[config.mk]
export PLATFORM = asap7
export DESIGN_NAME = and4_sweep_driver
export DESIGN_NICKNAME = d
export VERILOG_FILES = /design/src/rtl/and4_sweep_pkg.sv /design/src/rtl/sweep_settle_timer.sv /design/src/rtl/and4_sweep_driver.sv
export SDC_FILE = /design/constraint.sdc
export NUM_CORES = 1
export LEC_CHECK = 0
export BUFFER_PORTS_ARGS = -buffer_cell BUFx2_ASAP7_75t_R
export CAP_MARGIN = 20
export CORE_UTILIZATION = 40
export CORNER = TC
export CTS_CLUSTER_DIAMETER = 10
export DETAILED_ROUTE_END_ITERATION = 8
export HOLD_SLACK_MARGIN = 8.0
export PLACE_DENSITY = 0.67
export SLEW_MARGIN = 40
export SYNTH_ARGS = -nofsm -noshare
export SYNTH_HDL_FRONTEND = slang
export SYNTH_HIERARCHICAL = 1
export SYNTH_MINIMUM_KEEP_SIZE = 0
export SYNTH_SLANG_ARGS = --single-unit
export TNS_END_PERCENT = 100
[constraint.sdc]
# times in ps, capacitances in fF
create_clock -name clk -period 280 [get_ports clk]
set_clock_uncertainty 5 [all_clocks]
set_input_delay 42 -clock clk [delete_from_list [all_inputs] [get_ports clk]]
set_output_delay 42 -clock clk [all_outputs]
set_load 2 [all_outputs]
[src/rtl/and4_sweep_pkg.sv]
// Shared types and helpers for the 4-input AND gate sweep driver.
package and4_sweep_pkg;

    typedef enum logic [1:0] {
        IDLE   = 2'd0,
        SETTLE = 2'd1,
        SAMPLE = 2'd2,
        DONE   = 2'd3
    } sweep_state_e;

    // Number of distinct input vectors for an n_in-input gate.
    function automatic int unsigned nvec(input int unsigned n_in);
        return 32'd1 << n_in;
    endfunction

endpackage

[src/rtl/sweep_settle_timer.sv]
// Loadable down-counter that holds each stimulus vector for SETTLE_CYC cycles.
module sweep_settle_timer #(
    parameter int unsigned SETTLE_CYC = 1
) (
    input  logic clk,
    input  logic rst_n,
    input  logic load,
    input  logic dec,
    output logic zero_c
);

    localparam int unsigned W = $clog2(SETTLE_CYC) + 1;
    localparam logic [W-1:0] LOAD_VAL = W'(SETTLE_CYC - 1);

    logic [W-1:0] cnt_q;
    logic [W-1:0] cnt_d;

    always_comb begin
        cnt_d = cnt_q;
        if (load) begin
            cnt_d = LOAD_VAL;
        end else if (dec && (cnt_q != '0)) begin
            cnt_d = cnt_q - W'(1);
        end
    end

    always_ff @(posedge clk or negedge rst_n) begin
        if (!rst_n) begin
            cnt_q <= '0;
        end else begin
            cnt_q <= cnt_d;
        end
    end

    assign zero_c = (cnt_q == '0);

endmodule

[src/rtl/and4_sweep_driver.sv]
// Exhaustive ascending-vector sweep of an AND gate with golden compare and error count.
// Define SWEEP_ERRLOG_EN to add the first_err_vec capture register and port.
module and4_sweep_driver
    import and4_sweep_pkg::*;
#(
    parameter int unsigned N_IN       = 4,
    parameter int unsigned SETTLE_CYC = 1
) (
    input  logic            clk,
    input  logic            rst_n,
    input  logic            start,
    input  logic            dut_o,
    output logic [N_IN-1:0] vec_o,
    output logic            busy,
    output logic            done,
    output logic            pass,
    output logic [N_IN:0]   err_cnt
`ifdef SWEEP_ERRLOG_EN
    ,
    output logic [N_IN-1:0] first_err_vec
`endif
);

    localparam int unsigned     ERR_W    = N_IN + 1;
    localparam int unsigned     NVEC     = nvec(N_IN);
    localparam logic [N_IN-1:0] LAST_VEC = N_IN'(NVEC - 1);

    sweep_state_e    state_q, state_d;
    logic [N_IN-1:0] vec_q, vec_d;
    logic [N_IN:0]   err_cnt_q, err_cnt_d;
    logic            pass_q, pass_d;
    logic            busy_q, busy_d;
    logic            done_q, done_d;
    logic            tmr_load;
    logic            tmr_dec;
    logic            tmr_zero_c;
    logic            mismatch_c;
`ifdef SWEEP_ERRLOG_EN
    logic [N_IN-1:0] first_err_q, first_err_d;
`endif

    sweep_settle_timer #(
        .SETTLE_CYC (SETTLE_CYC)
    ) u_settle_timer (
        .clk    (clk),
        .rst_n  (rst_n),
        .load   (tmr_load),
        .dec    (tmr_dec),
        .zero_c (tmr_zero_c)
    );

    // Golden model: the gate output must equal the reduction-AND of the stimulus.
    assign mismatch_c = (dut_o != (&vec_q));

    always_comb begin
        state_d   = state_q;
        vec_d     = vec_q;
        err_cnt_d = err_cnt_q;
        pass_d    = pass_q;
        busy_d    = busy_q;
        done_d    = 1'b0;
        tmr_load  = 1'b0;
        tmr_dec   = 1'b0;
`ifdef SWEEP_ERRLOG_EN
        first_err_d = first_err_q;
`endif
        case (state_q)
            IDLE, DONE: begin
                if (start) begin
                    state_d   = SETTLE;
                    vec_d     = '0;
                    err_cnt_d = '0;
                    pass_d    = 1'b0;
                    busy_d    = 1'b1;
                    tmr_load  = 1'b1;
`ifdef SWEEP_ERRLOG_EN
                    first_err_d = '0;
`endif
                end else begin
                    state_d = IDLE;
                end
            end
            SETTLE: begin
                if (tmr_zero_c) begin
                    state_d = SAMPLE;
                end else begin
                    tmr_dec = 1'b1;
                end
            end
            SAMPLE: begin
                if (mismatch_c) begin
                    err_cnt_d = err_cnt_q + ERR_W'(1);
`ifdef SWEEP_ERRLOG_EN
                    if (err_cnt_q == '0) begin
                        first_err_d = vec_q;
                    end
`endif
                end
                // Terminal vector always ends the sweep; the index never wraps.
                if (vec_q == LAST_VEC) begin
                    state_d = DONE;
                    done_d  = 1'b1;
                    busy_d  = 1'b0;
                    pass_d  = (err_cnt_d == '0);
                end else begin
                    state_d  = SETTLE;
                    vec_d    = vec_q + N_IN'(1);
                    tmr_load = 1'b1;
                end
            end
            default: begin
                state_d = IDLE;
            end
        endcase
    end

    always_ff @(posedge clk or negedge rst_n) begin
        if (!rst_n) begin
            state_q   <= IDLE;
            vec_q     <= '0;
            err_cnt_q <= '0;
            pass_q    <= 1'b0;
            busy_q    <= 1'b0;
            done_q    <= 1'b0;
        end else begin
            state_q   <= state_d;
            vec_q     <= vec_d;
            err_cnt_q <= err_cnt_d;
            pass_q    <= pass_d;
            busy_q    <= busy_d;
            done_q    <= done_d;
        end
    end

`ifdef SWEEP_ERRLOG_EN
    always_ff @(posedge clk or negedge rst_n) begin
        if (!rst_n) begin
            first_err_q <= '0;
        end else begin
            first_err_q <= first_err_d;
        end
    end

    assign first_err_vec = first_err_q;
`endif

    assign vec_o   = vec_q;
    assign busy    = busy_q;
    assign done    = done_q;
    assign pass    = pass_q;
    assign err_cnt = err_cnt_q;

endmodule

[asap7_excerpts/config.mk]
# Excerpt of asap7/config.mk
# A value set with ?= is a default, which the design's own settings replace.
export DONT_USE_CELLS          = *x1p*_ASAP7* *xp*_ASAP7*
export DONT_USE_CELLS          += SDF* ICG*
export IO_PLACER_H             ?= M4
export IO_PLACER_V             ?= M5
export PLACE_DENSITY ?= 0.60
export MIN_ROUTING_LAYER       ?= M2
export MIN_CLK_ROUTING_LAYER   ?= M4
export MAX_ROUTING_LAYER       ?= M7
[asap7_excerpts/tech.lef]
# Excerpt of asap7/lef/asap7_tech_1x_201209.lef
LAYER M1
  TYPE ROUTING ;
  DIRECTION VERTICAL ;
  PITCH 0.036 ;
  WIDTH 0.018 ;
END M1
LAYER M2
  TYPE ROUTING ;
  DIRECTION HORIZONTAL ;
  WIDTH 0.018 ;
  PITCH 0.045 0.036 ;
END M2
LAYER M3
  TYPE ROUTING ;
  DIRECTION VERTICAL ;
  PITCH 0.036 ;
  WIDTH 0.018 ;
END M3
LAYER M4
  TYPE ROUTING ;
  DIRECTION HORIZONTAL ;
  PITCH 0.048 ;
  WIDTH 0.024 ;
END M4
LAYER M5
  TYPE ROUTING ;
  DIRECTION VERTICAL ;
  PITCH 0.048 ;
  WIDTH 0.024 ;
END M5
LAYER M6
  TYPE ROUTING ;
  DIRECTION HORIZONTAL ;
  PITCH 0.064 ;
  WIDTH 0.032 ;
END M6
LAYER M7
  TYPE ROUTING ;
  DIRECTION VERTICAL ;
  PITCH 0.064 ;
  WIDTH 0.032 ;
  TYPE ROUTING ;
  DIRECTION VERTICAL ;
END M7
# Excerpt of asap7/lef/asap7sc7p5t_28_R_1x_220121a.lef
SITE asap7sc7p5t
  CLASS CORE ;
  SIZE 0.054 BY 0.270 ;
END asap7sc7p5t
[asap7_excerpts/setRC.tcl]
# Excerpt of asap7/setRC.tcl
# Resistance in kohm and capacitance in fF, per um of wire. Final timing uses extracted values instead.
set_layer_rc -layer M2 -resistance 4.62311E-02 -capacitance 1.84542E-01
set_layer_rc -layer M3 -resistance 3.63251E-02 -capacitance 1.53955E-01
set_layer_rc -layer M4 -resistance 2.03083E-02 -capacitance 1.89434E-01
set_layer_rc -layer M5 -resistance 1.93005E-02 -capacitance 1.71593E-01
set_layer_rc -layer M6 -resistance 1.18619E-02 -capacitance 1.76146E-01
set_layer_rc -layer M7 -resistance 1.25311E-02 -capacitance 1.47030E-01
set_wire_rc -signal -resistance 3.23151E-02 -capacitance 1.73323E-01
set_wire_rc -clock -resistance 5.13971E-02 -capacitance 1.44549E-01
[asap7_excerpts/cells.lib]
/* Excerpt of the cell library that the flow read, with its values unchanged. Cells: for some kinds
   of gate, the type with the most total area after synthesis of run 1. Some cells of the worst
   setup path after synthesis of run 1 are included. Some of that path's arcs have their delay
   table, with only the index points near the path's slews and loads. All files have the units and
   conditions of the first. Other cells, attributes and tables are omitted. */
/* asap7/lib/NLDM/asap7sc7p5t_AO_RVT_TT_nldm_211120.lib.gz */
library (asap7sc7p5t_AO_RVT_TT_nldm_211120) {
  delay_model : table_lookup;
  capacitive_load_unit (1,ff);
  leakage_power_unit : "1pW";
  time_unit : "1ps";
  voltage_unit : "1V";
  nom_temperature : 25;
  nom_voltage : 0.7;
  operating_conditions (PVT_0P7V_25C) {
    process : 1;
    temperature : 25;
    voltage : 0.7;
  }
  cell (AO21x1_ASAP7_75t_R) {
    area : 0.08748;
    leakage_power () {
      value : 121.333;
    }
    pin (Y) {
      direction : output;
      function : "(A1 * A2) + (B)";
    }
    pin (A1) {
      direction : input;
      capacitance : 0.556025;
    }
    pin (A2) {
      direction : input;
      capacitance : 0.57002;
    }
    pin (B) {
      direction : input;
      capacitance : 0.570737;
    }
  }
}
/* asap7/lib/NLDM/asap7sc7p5t_INVBUF_RVT_TT_nldm_220122.lib.gz */
library (asap7sc7p5t_INVBUF_RVT_TT_nldm_211120) {
  lu_table_template (delay_template_7x7_x1) {
    variable_1 : input_net_transition;
    variable_2 : total_output_net_capacitance;
  }
  cell (INVx1_ASAP7_75t_R) {
    area : 0.04374;
    leakage_power () {
      value : 51.1588;
    }
    pin (Y) {
      direction : output;
      function : "!A";
    }
    pin (A) {
      direction : input;
      capacitance : 0.619928;
    }
  }
  cell (INVx5_ASAP7_75t_R) {
    area : 0.10206;
    pin (Y) {
      direction : output;
      function : "!A";
      timing () {
        related_pin : "A";
        timing_sense : negative_unate;
        timing_type : combinational;
        cell_rise (delay_template_7x7_x1) {
          index_1 ("20, 40, 80");
          index_2 ("2.88, 5.76");
          values ( \
            "10.396, 13.6322", \
            "13.8627, 18.4145", \
            "18.6264, 24.9926" \
          );
        }
      }
    }
    pin (A) {
      direction : input;
      capacitance : 2.90749;
    }
  }
}
/* asap7/lib/NLDM/asap7sc7p5t_SEQ_RVT_TT_nldm_220123.lib */
library (asap7sc7p5t_SEQ_RVT_TT_nldm_220123) {
  lu_table_template (delay_template_7x7) {
    variable_1 : input_net_transition;
    variable_2 : total_output_net_capacitance;
  }
  cell (DFFASRHQNx1_ASAP7_75t_R) {
    area : 0.37908;
    leakage_power () {
      value : 288.555;
    }
    pin (QN) {
      direction : output;
      function : "IQN";
      timing () {
        related_pin : "CLK";
        timing_sense : non_unate;
        timing_type : rising_edge;
        cell_fall (delay_template_7x7) {
          index_1 ("5, 10");
          index_2 ("1.44, 2.88, 5.76");
          values ( \
            "58.133, 67.2161, 80.6453", \
            "59.8579, 68.9454, 82.3745" \
          );
        }
      }
    }
    pin (CLK) {
      direction : input;
      capacitance : 0.462899;
    }
    pin (D) {
      direction : input;
      capacitance : 0.561679;
    }
    pin (RESETN) {
      direction : input;
      capacitance : 0.73979;
    }
    pin (SETN) {
      direction : input;
      capacitance : 1.07945;
    }
    ff (IQN,IQNN) {
      clear : "!SETN";
      clocked_on : "CLK";
      next_state : "!D";
      preset : "!RESETN";
    }
  }
}
/* asap7/lib/NLDM/asap7sc7p5t_SIMPLE_RVT_TT_nldm_211120.lib.gz */
library (asap7sc7p5t_SIMPLE_RVT_TT_nldm_211120) {
  lu_table_template (delay_template_7x7_x1) {
    variable_1 : input_net_transition;
    variable_2 : total_output_net_capacitance;
  }
  cell (AND2x2_ASAP7_75t_R) {
    area : 0.08748;
    leakage_power () {
      value : 149.786;
    }
    pin (Y) {
      direction : output;
      function : "(A * B)";
    }
    pin (A) {
      direction : input;
      capacitance : 0.483326;
    }
    pin (B) {
      direction : input;
      capacitance : 0.526322;
    }
  }
  cell (AND5x2_ASAP7_75t_R) {
    area : 0.2916;
    pin (Y) {
      direction : output;
      function : "(A * B * C * D * E)";
      timing () {
        related_pin : "B";
        timing_sense : positive_unate;
        timing_type : combinational;
        cell_rise (delay_template_7x7_x1) {
          index_1 ("5, 10, 20");
          index_2 ("5.76, 11.52");
          values ( \
            "44.8487, 57.9728", \
            "46.1304, 59.2539", \
            "48.5044, 61.6299" \
          );
        }
      }
    }
    pin (A) {
      direction : input;
      capacitance : 0.997415;
    }
    pin (B) {
      direction : input;
      capacitance : 0.948971;
    }
    pin (C) {
      direction : input;
      capacitance : 0.977818;
    }
    pin (D) {
      direction : input;
      capacitance : 0.947618;
    }
    pin (E) {
      direction : input;
      capacitance : 0.934934;
    }
  }
  cell (OR3x1_ASAP7_75t_R) {
    area : 0.08748;
    leakage_power () {
      value : 98.7865;
    }
    pin (Y) {
      direction : output;
      function : "(A) + (B) + (C)";
      timing () {
        related_pin : "C";
        timing_sense : positive_unate;
        timing_type : combinational;
        cell_fall (delay_template_7x7_x1) {
          index_1 ("20, 40, 80");
          index_2 ("0.72, 1.44, 2.88");
          values ( \
            "31.1625, 34.7543, 40.6799", \
            "34.8504, 38.4776, 44.4442", \
            "40.131, 43.9123, 50.0861" \
          );
        }
      }
    }
    pin (A) {
      direction : input;
      capacitance : 0.591509;
    }
    pin (B) {
      direction : input;
      capacitance : 0.553062;
    }
    pin (C) {
      direction : input;
      capacitance : 0.553348;
    }
  }
  cell (OR3x2_ASAP7_75t_R) {
    area : 0.10206;
    pin (Y) {
      direction : output;
      function : "(A) + (B) + (C)";
      timing () {
        related_pin : "B";
        timing_sense : positive_unate;
        timing_type : combinational;
        cell_rise (delay_template_7x7_x1) {
          index_1 ("5, 10, 20, 40");
          index_2 ("1.44, 2.88");
          values ( \
            "15.9061, 19.177", \
            "17.6263, 20.8771", \
            "20.9206, 24.1533", \
            "26.0682, 29.3683" \
          );
        }
      }
    }
    pin (A) {
      direction : input;
      capacitance : 0.59146;
    }
    pin (B) {
      direction : input;
      capacitance : 0.551112;
    }
    pin (C) {
      direction : input;
      capacitance : 0.58047;
    }
  }
}
* The excerpt's cells in the synthesized netlist of run 1
** Cells by type
- DFFASRHQNx1 :: count 15, area of all instances 5.686 um2
- INVx1 :: count 16, area of all instances 0.700 um2
- AND2x2 :: count 6, area of all instances 0.525 um2
- OR3x1 :: count 5, area of all instances 0.437 um2
- AO21x1 :: count 4, area of all instances 0.350 um2
- AND5x2 :: count 1, area of all instances 0.292 um2
- INVx5 :: count 1, area of all instances 0.102 um2
- OR3x2 :: count 1, area of all instances 0.102 um2
- other types (22) :: count 40, area of all instances 4.607 um2
- total :: count 89, area of all instances 12.801 um2

* Worst setup path after synthesis of run 1, arc by arc
OpenSTA, ideal clock, no wires.
** Launch
- Path kind :: flip-flop to flip-flop
- Clock arrival at the launching flip-flop :: 0.0 ps
** Arcs
- DFFASRHQNx1 :: pins CLK -> QN, edges rise -> fall, slew at the input 0.0 ps, output load 2.88 fF, cell delay 65.5 ps, arrival at the output 65.5 ps
- OR3x1 :: pins C -> Y, edges fall -> fall, slew at the input 38.2 ps, output load 1.57 fF, cell delay 38.7 ps, arrival at the output 104.2 ps
- OR4x2 :: pins D -> Y, edges fall -> fall, slew at the input 18.1 ps, output load 6.47 fF, cell delay 61.6 ps, arrival at the output 165.7 ps
- INVx5 :: pins A -> Y, edges fall -> rise, slew at the input 34.9 ps, output load 3.14 fF, cell delay 13.4 ps, arrival at the output 179.1 ps
- AND5x2 :: pins B -> Y, edges rise -> rise, slew at the input 14.8 ps, output load 0.54 fF, cell delay 35.4 ps, arrival at the output 214.5 ps
- OR3x2 :: pins B -> Y, edges rise -> rise, slew at the input 13.3 ps, output load 0.56 fF, cell delay 16.8 ps, arrival at the output 231.2 ps
** End of the path
- Data arrival time :: 231.2 ps
- Data required time :: 256.5 ps
- Slack :: 25.3 ps

==> results of run 1 <==
placed cells by master (no fill, tap or decap), drive strengths merged, types with 2 or more instances in the layout:
cell type  count
BUF           22
INV           17
AND5           3
XNOR2          2
OR4            5
MAJ            2
NOR2           3
AND4           3
OR3            6
DFFASRHQN     15
OA211          2
AO21           4
AND2           6
AND3           5
TIEHI         15
NAND2          4
OA21           2
layout make-up:
| class | count | area (µm²) | share of cell area [%] |
|---|---|---|---|
| Tie cell | 15 | 0.656 | 4.08 |
| Sequential cell | 15 | 5.69 | 35.4 |
| Timing Repair Buffer | 18 | 1.34 | 8.34 |
| Clock buffer | 4 | 0.292 | 1.81 |
| Inverter | 17 | 0.802 | 4.99 |
| Multi-Input combinational cell | 54 | 6.14 | 38.2 |
| Tap cell | 40 | 1.17 | 7.25 |
worst paths after layout:
path	from	to	slack, ps	cells after the start
max	vec_o[0]	pass	11	5
min	rst_n	u_settle_timer/cnt_q	10	2
max reg2reg	vec_o[0]	pass	11	5
min reg2reg	u_settle_timer/cnt_q	u_settle_timer/cnt_q	56	1
max in group asynchronous	rst_n	err_cnt[4]	239	2
min in group clk	start	vec_o[1]	26	3
power by group:
part,internal [µW],switching (µW)
logic,52.1,57.1
clock network,14.6,19.7
registers,67.9,17.9
total,135,94.8
synthesized netlist by cell type, types with 3 or more instances:
library cell	number	area [µm²]
AO21x1	4	0.350
OR4x1	4	0.408
INVx1	16	0.700
AND3x1	4	0.350
NOR2x1	3	0.262
DFFASRHQNx1	15	5.69
AND2x2	6	0.525
NAND2x1	4	0.350
OR3x1	5	0.437
through the flow:
| step | utilization, % | setup slack [ps] | instances | area [µm²] |
|---|---|---|---|---|
| 2_1_floorplan | - | 25.3 | 102 | 13.4 |
| 3_3_place_gp | 51.8 | 21.7 | 158 | 15.7 |
| 3_5_place_dp | 51.8 | 17.5 | 158 | 15.7 |
| 4_1_cts | 53.0 | 11.0 | 163 | 16.1 |
| 5_1_grt | 53.0 | 4.93 | 163 | 16.1 |
| 6_report | 53.0 | 10.6 | 163 | 16.1 |
registers in the layout, indices dropped and copies added (netlist names):
| register | cells |
|---|---|
| err_cnt | 5 |
| vec_o | 4 |
| state_q | 2 |
| busy | 1 |
| done | 1 |
| pass | 1 |
| u_settle_timer/cnt_q | 1 |
routing by layer:
layer | vias to the layer above | routed length [µm] | global-route usage [%]
M1 | 357 | - | -
M2 | 498 | 87 | 11.7
M3 | 42 | 108 | 9.86
M4 | 12 | 16 | 1.77
M5 | 0 | 9 | 2.09
M6 | 0 | 0 | 0
M7 | - | 0 | 0
logic make-up (layout without fill, tap and decap cells):
group / Yosys count / after routing / synth area share, %
AND/OR/NAND/NOR: 37 / 37 / 30.3
buffers and inverters: 18 / 39 / 6.95
flip-flops: 15 / 15 / 44.4
AO/OA/AOI/OAI: 12 / 12 / 11.8
XOR/XNOR: 3 / 3 / 3.76
adder cells (fa/ha/maj): 2 / 2 / 2.05
other: 2 / 15 / 0.683
==> key figures, run 1 <==
Place
  • I/O Buffers: 15
  • DP Wirelength: 177 µm
  • Gpl congestion: 0.522

Power and ir drop
  • Pwr Total: 229 µW
  • Peak supply drop: 0.00721 V
  • Leak: 0.0113 µW
  • Power per cell area: 14300 nW/µm²

Job
  • Maxcap violations: 0

Timing
  • RSZ-0062 raised after global routing: no
  • Final Max Slew Viols: 0
  • Max Fclk: 3.71 GHz
  • Tmin final: 269 ps
  • Rel. slew slack: 79.3%
  • WHS: 9.92 ps
  • Sum Neg Setup Slack: 0 ps
  • Final Hold Fails: 0
  • Endpoints failing setup: 0
  • Final period utilization: 96.2%
  • Tightest Pin Transition: 66.1 ps

Critical path
  • Arr. time, crit path: 291 ps
  • WP buf/inv: 1
  • Critical Setup Path Class: reg -> reg
  • Top delay family on crit path: simple AND/OR/NAND/NOR gates
  • Setup crit end kind: flip-flop
  • Critical path startpoint category: flip-flop
  • CP peak stage delay: 76 ps
  • Crit path cell chain: OR3x1 -> OR4x2 -> INVx5 -> AND5x2 -> OR3x2
  • Slowest stage cell, crit path: DFFASRHQNx1
  • Max FO, Critical Path: 6
  • Worst Path Required: 302 ps

Drt
  • Post-Route WL: 222 µm
  • Avg Vias per Cell: 5.58
  • DR vias: 909
  • DR iter-0 viols: 16
  • Routed len/inst: 1.36 µm
  • DRT Pass-1 Iters: 3
  • DRT antenna net count: 0
  • DRC violations left: 0

CTS
  • CTS Hold Bufs: 1
  • Clk sinks: 15
  • Clock Tree Root: BUFx2
  • Post_cts resized: 0
  • H-tree depth: 1
  • Post CTS Setup Buffer Count: 0
  • Clock Latency Late Sink: 43 ps
  • CTS Buf Count: 3
  • CTS tree: built
  • Clk slew on worst S/H paths: 27 ps
  • Max Root-Sink Buffers: 2

Layout
  • Filler cells: 167
  • # diodes: 0
  • Layout area overhead: 25.6%
  • Final nets: 128
  • Layout cell share with drive strength beyond 1: 37.4%

Synthesis
  • Cell area after synthesis: 12.8 µm²
  • YS warnings: 33
  • Number of distinct library cells after synthesis: 30
  • Predominant post-synthesis flop cell: DFFASRHQNx1
  • Post-synthesis sequential area ratio: 44.4%
  • Yosys reg bits: 15
  • Post-synthesis async set-or-reset flop share: 100%
  • Synthesized area per cell: 0.144 µm²
  • Syn Inst Count: 89

Global route
  • Gr usage total: 5.18%
  • GR Overflow Total: 0
  • Largest net degree at the start of global routing: 16
  • Vias in the first global route: 898
  • Global-route wire length before repair: 397 µm

Min path
  • HP Class: in -> async

Floorplanning
  • Die height: 7.66 µm
  • Die Wd: 7.66 µm
  • Initial core utilization: 42.2%
  • Die area: 58.6 µm²
  • Core area: 30.3 µm²
  • Core Rows: 20
  • Ports: 16

Run status
  • Status: completed
Note: power is estimated with default switching activity, not from simulation.
==> inputs of run 2 (changes only) <==
==> constraint.sdc (replaced) <==
# times in ps, capacitances in fF
create_clock -name clk -period 343 [get_ports clk]
set_clock_uncertainty 5 [all_clocks]
set_input_delay 51.45 -clock clk [delete_from_list [all_inputs] [get_ports clk]]
set_output_delay 51.45 -clock clk [all_outputs]
set_load 2 [all_outputs]
==> run 2 against run 1 <==
Effect of this change:
- critical path depth unchanged
- hold slack gained 8.4 ps
- non-clock buffer count fell by 2
- design area down 1.1%
- global-route usage is essentially flat
- first-iteration DRC count is the same
- via count increased by 1.3%
- cell count is 1.2% lower
- register-to-register slack improved by 61 ps
- largest cell class unchanged
- largest power group unchanged
==> key figures, run 2 (synthesized netlist as in run 1, its figures left out) <==
Layout
  • Most common library cell in the layout ignoring fill and taps: BUFx2
  • Layout cell share with drive strength beyond 1: 36.4% (-1.0 points)
  • Final nets: 126 (-1.6%)
  • Max FFs per register: 5 (unchanged)
  • Highest-count cells in the layout ignoring fill and taps: BUFx2 (20), INVx1 (16), DFFASRHQNx1 (15), TIEHIx1 (15), AND2x2 (6)
  • Layout area overhead: 24.3%
  • Fin util: 52.5% (-0.58 points)
  • # diodes: 0 (unchanged)

Timing
  • Tightest Pin Transition: 67.0 ps (+0.884 ps)
  • Final Hold Fails: 0 (unchanged)
  • Final period utilization: 79.2% (-17 points)
  • WHS: 18.3 ps (+8.37 ps)
  • Sum Neg Setup Slack: 0 ps (unchanged)
  • RSZ-0062 raised after global routing: no
  • Rel. slew slack: 79.1% (-0.28 points)
  • Final Max Slew Viols: 0 (unchanged)
  • Tmin final: 272 ps (+2.08 ps)
  • Max Fclk: 3.68 GHz (-0.77%)
  • Endpoints failing setup: 0 (unchanged)

Floorplanning
  • Core area: 30.3 µm² (unchanged)
  • Initial core utilization: 42.2% (unchanged)
  • Die area: 58.6 µm² (unchanged)
  • Die Wd: 7.66 µm (unchanged)
  • Die height: 7.66 µm (unchanged)
  • Ports: 16 (unchanged)
  • Core Rows: 20 (unchanged)

Power and ir drop
  • Peak supply drop: 0.00472 V (-35%)
  • Pwr Total: 184 µW (-20%)
  • Power per cell area: 11600 nW/µm² (-19%)
  • Leak: 0.0110 µW (-2.7%)

CTS
  • Clock Latency Late Sink: 43 ps (about the same)
  • Clock Tree Root: BUFx2
  • Clk sinks: 15 (unchanged)
  • Clk slew on worst S/H paths: 28 ps (about the same)
  • CTS Buf Count: 3 (unchanged)
  • Max Root-Sink Buffers: 2 (unchanged)
  • CTS tree: built
  • H-tree depth: 1 (unchanged)

Critical path
  • Worst Path Required: 365 ps (+64 ps)
  • Arr. time, crit path: 294 ps (+3 ps)
  • Max FO, Critical Path: 6 (unchanged)
  • Setup crit end kind: flip-flop
  • Top delay family on crit path: simple AND/OR/NAND/NOR gates
  • CP peak stage delay: 77 ps (about the same)
  • Crit path cell chain: OR3x1 -> OR4x2 -> INVx5 -> AND5x2 -> OR3x2
  • Critical path startpoint category: flip-flop
  • WP buf/inv: 1 (unchanged)
  • Critical Setup Path Class: reg -> reg
  • Slowest stage cell, crit path: DFFASRHQNx1

Place
  • I/O Buffers: 15 (unchanged)
  • Gpl congestion: 0.471 (-9.6%)
  • DP Wirelength: 174 µm (-1.8%)

Drt
  • Routed len/inst: 1.39 µm (+2.2%)
  • DR vias: 921 (+1.3%)
  • DRT Pass-1 Iters: 4 (+1)
  • Post-Route WL: 224 µm (+0.90%)
  • DR iter-0 viols: 16 (unchanged)
  • DRC violations left: 0 (unchanged)
  • Avg Vias per Cell: 5.72 (+2.6%)
  • DRT antenna net count: 0 (unchanged)

Global route
  • Gr usage total: 5.16% (-0.013 points)
  • Largest net degree at the start of global routing: 16 (unchanged)
  • Global-route wire length before repair: 376 µm (-5.3%)
  • GR Overflow Total: 0 (unchanged)
  • Vias in the first global route: 850 (-5.3%)

Min path
  • HP Class: in -> async

Run status
  • Status: completed

Job
  • Maxcap violations: 0 (unchanged)
==> run 2: changes by cell type in the layout (fill, tap and decap cells not counted), sizes merged <==
cell / before / now
BUF: 22 / 20
==> run 2: power by group <==
part	switching (µW)	internal (µW)
Clock	16.6	11.9
Combinational	42.2	39.6
Sequential	18.4	55.5
Total	77.2	107
==> run 2: worst register-to-register path: stages (launching register included) <==
cell and delay [ps]:
DFFASRHQNx1 77, OR3x1 41, OR4x2 64, INVx5 16, AND5x2 36, OR3x2 17
==> run 2: path summary, 6_finish.rpt <==
kind,startpoint,endpoint,slack (ps),cells after the start
max reg2reg,vec_o[2],pass,71,5
min in group clk,start,vec_o[1],35,3
max,vec_o[2],pass,71,5
min,rst_n,state_q[1],18,2
max in group asynchronous,rst_n,err_cnt[4],293,2
min reg2reg,u_settle_timer/cnt_q,u_settle_timer/cnt_q,56,1
==> run 2: metal layers <==
| metal | global-route usage, % | wire length [µm] | vias up |
|---|---|---|---|
| M5 | 2.81 | 12 | 0 |
| M3 | 9.86 | 111 | 60 |
| M7 | 0 | 0 | - |
| M4 | 1.70 | 21 | 15 |
| M6 | 0 | 0 | 0 |
| M2 | 11.1 | 78 | 493 |
| M1 | - | - | 353 |
==> run 2: stage by stage <==
stage,setup WS (ps),instance area (µm²),instances
after floorplan,88.3,13.4,102
after detailed placement,78.1,15.5,156
final,71.5,15.9,161
after CTS,73.3,15.9,161
after global placement,81.7,15.5,156
after global routing,66.6,15.9,161
==> run 2: area by class of cell <==
class	instances	area [µm²]
clock buffer	4	0.292
fill	182	14.4
inverter	17	0.802
multi-input combinational	54	6.14
sequential	15	5.69
tap	40	1.17
tie	15	0.656
timing repair buffer	16	1.17
==> run 2: repair_timing <==
item / 4_1_cts / 5_1_grt
setup buffers: 0 / 0
gates resized for setup: 0 / 0
hold buffers: 1 / 0
endpoints found under the hold margin: 15 / 0
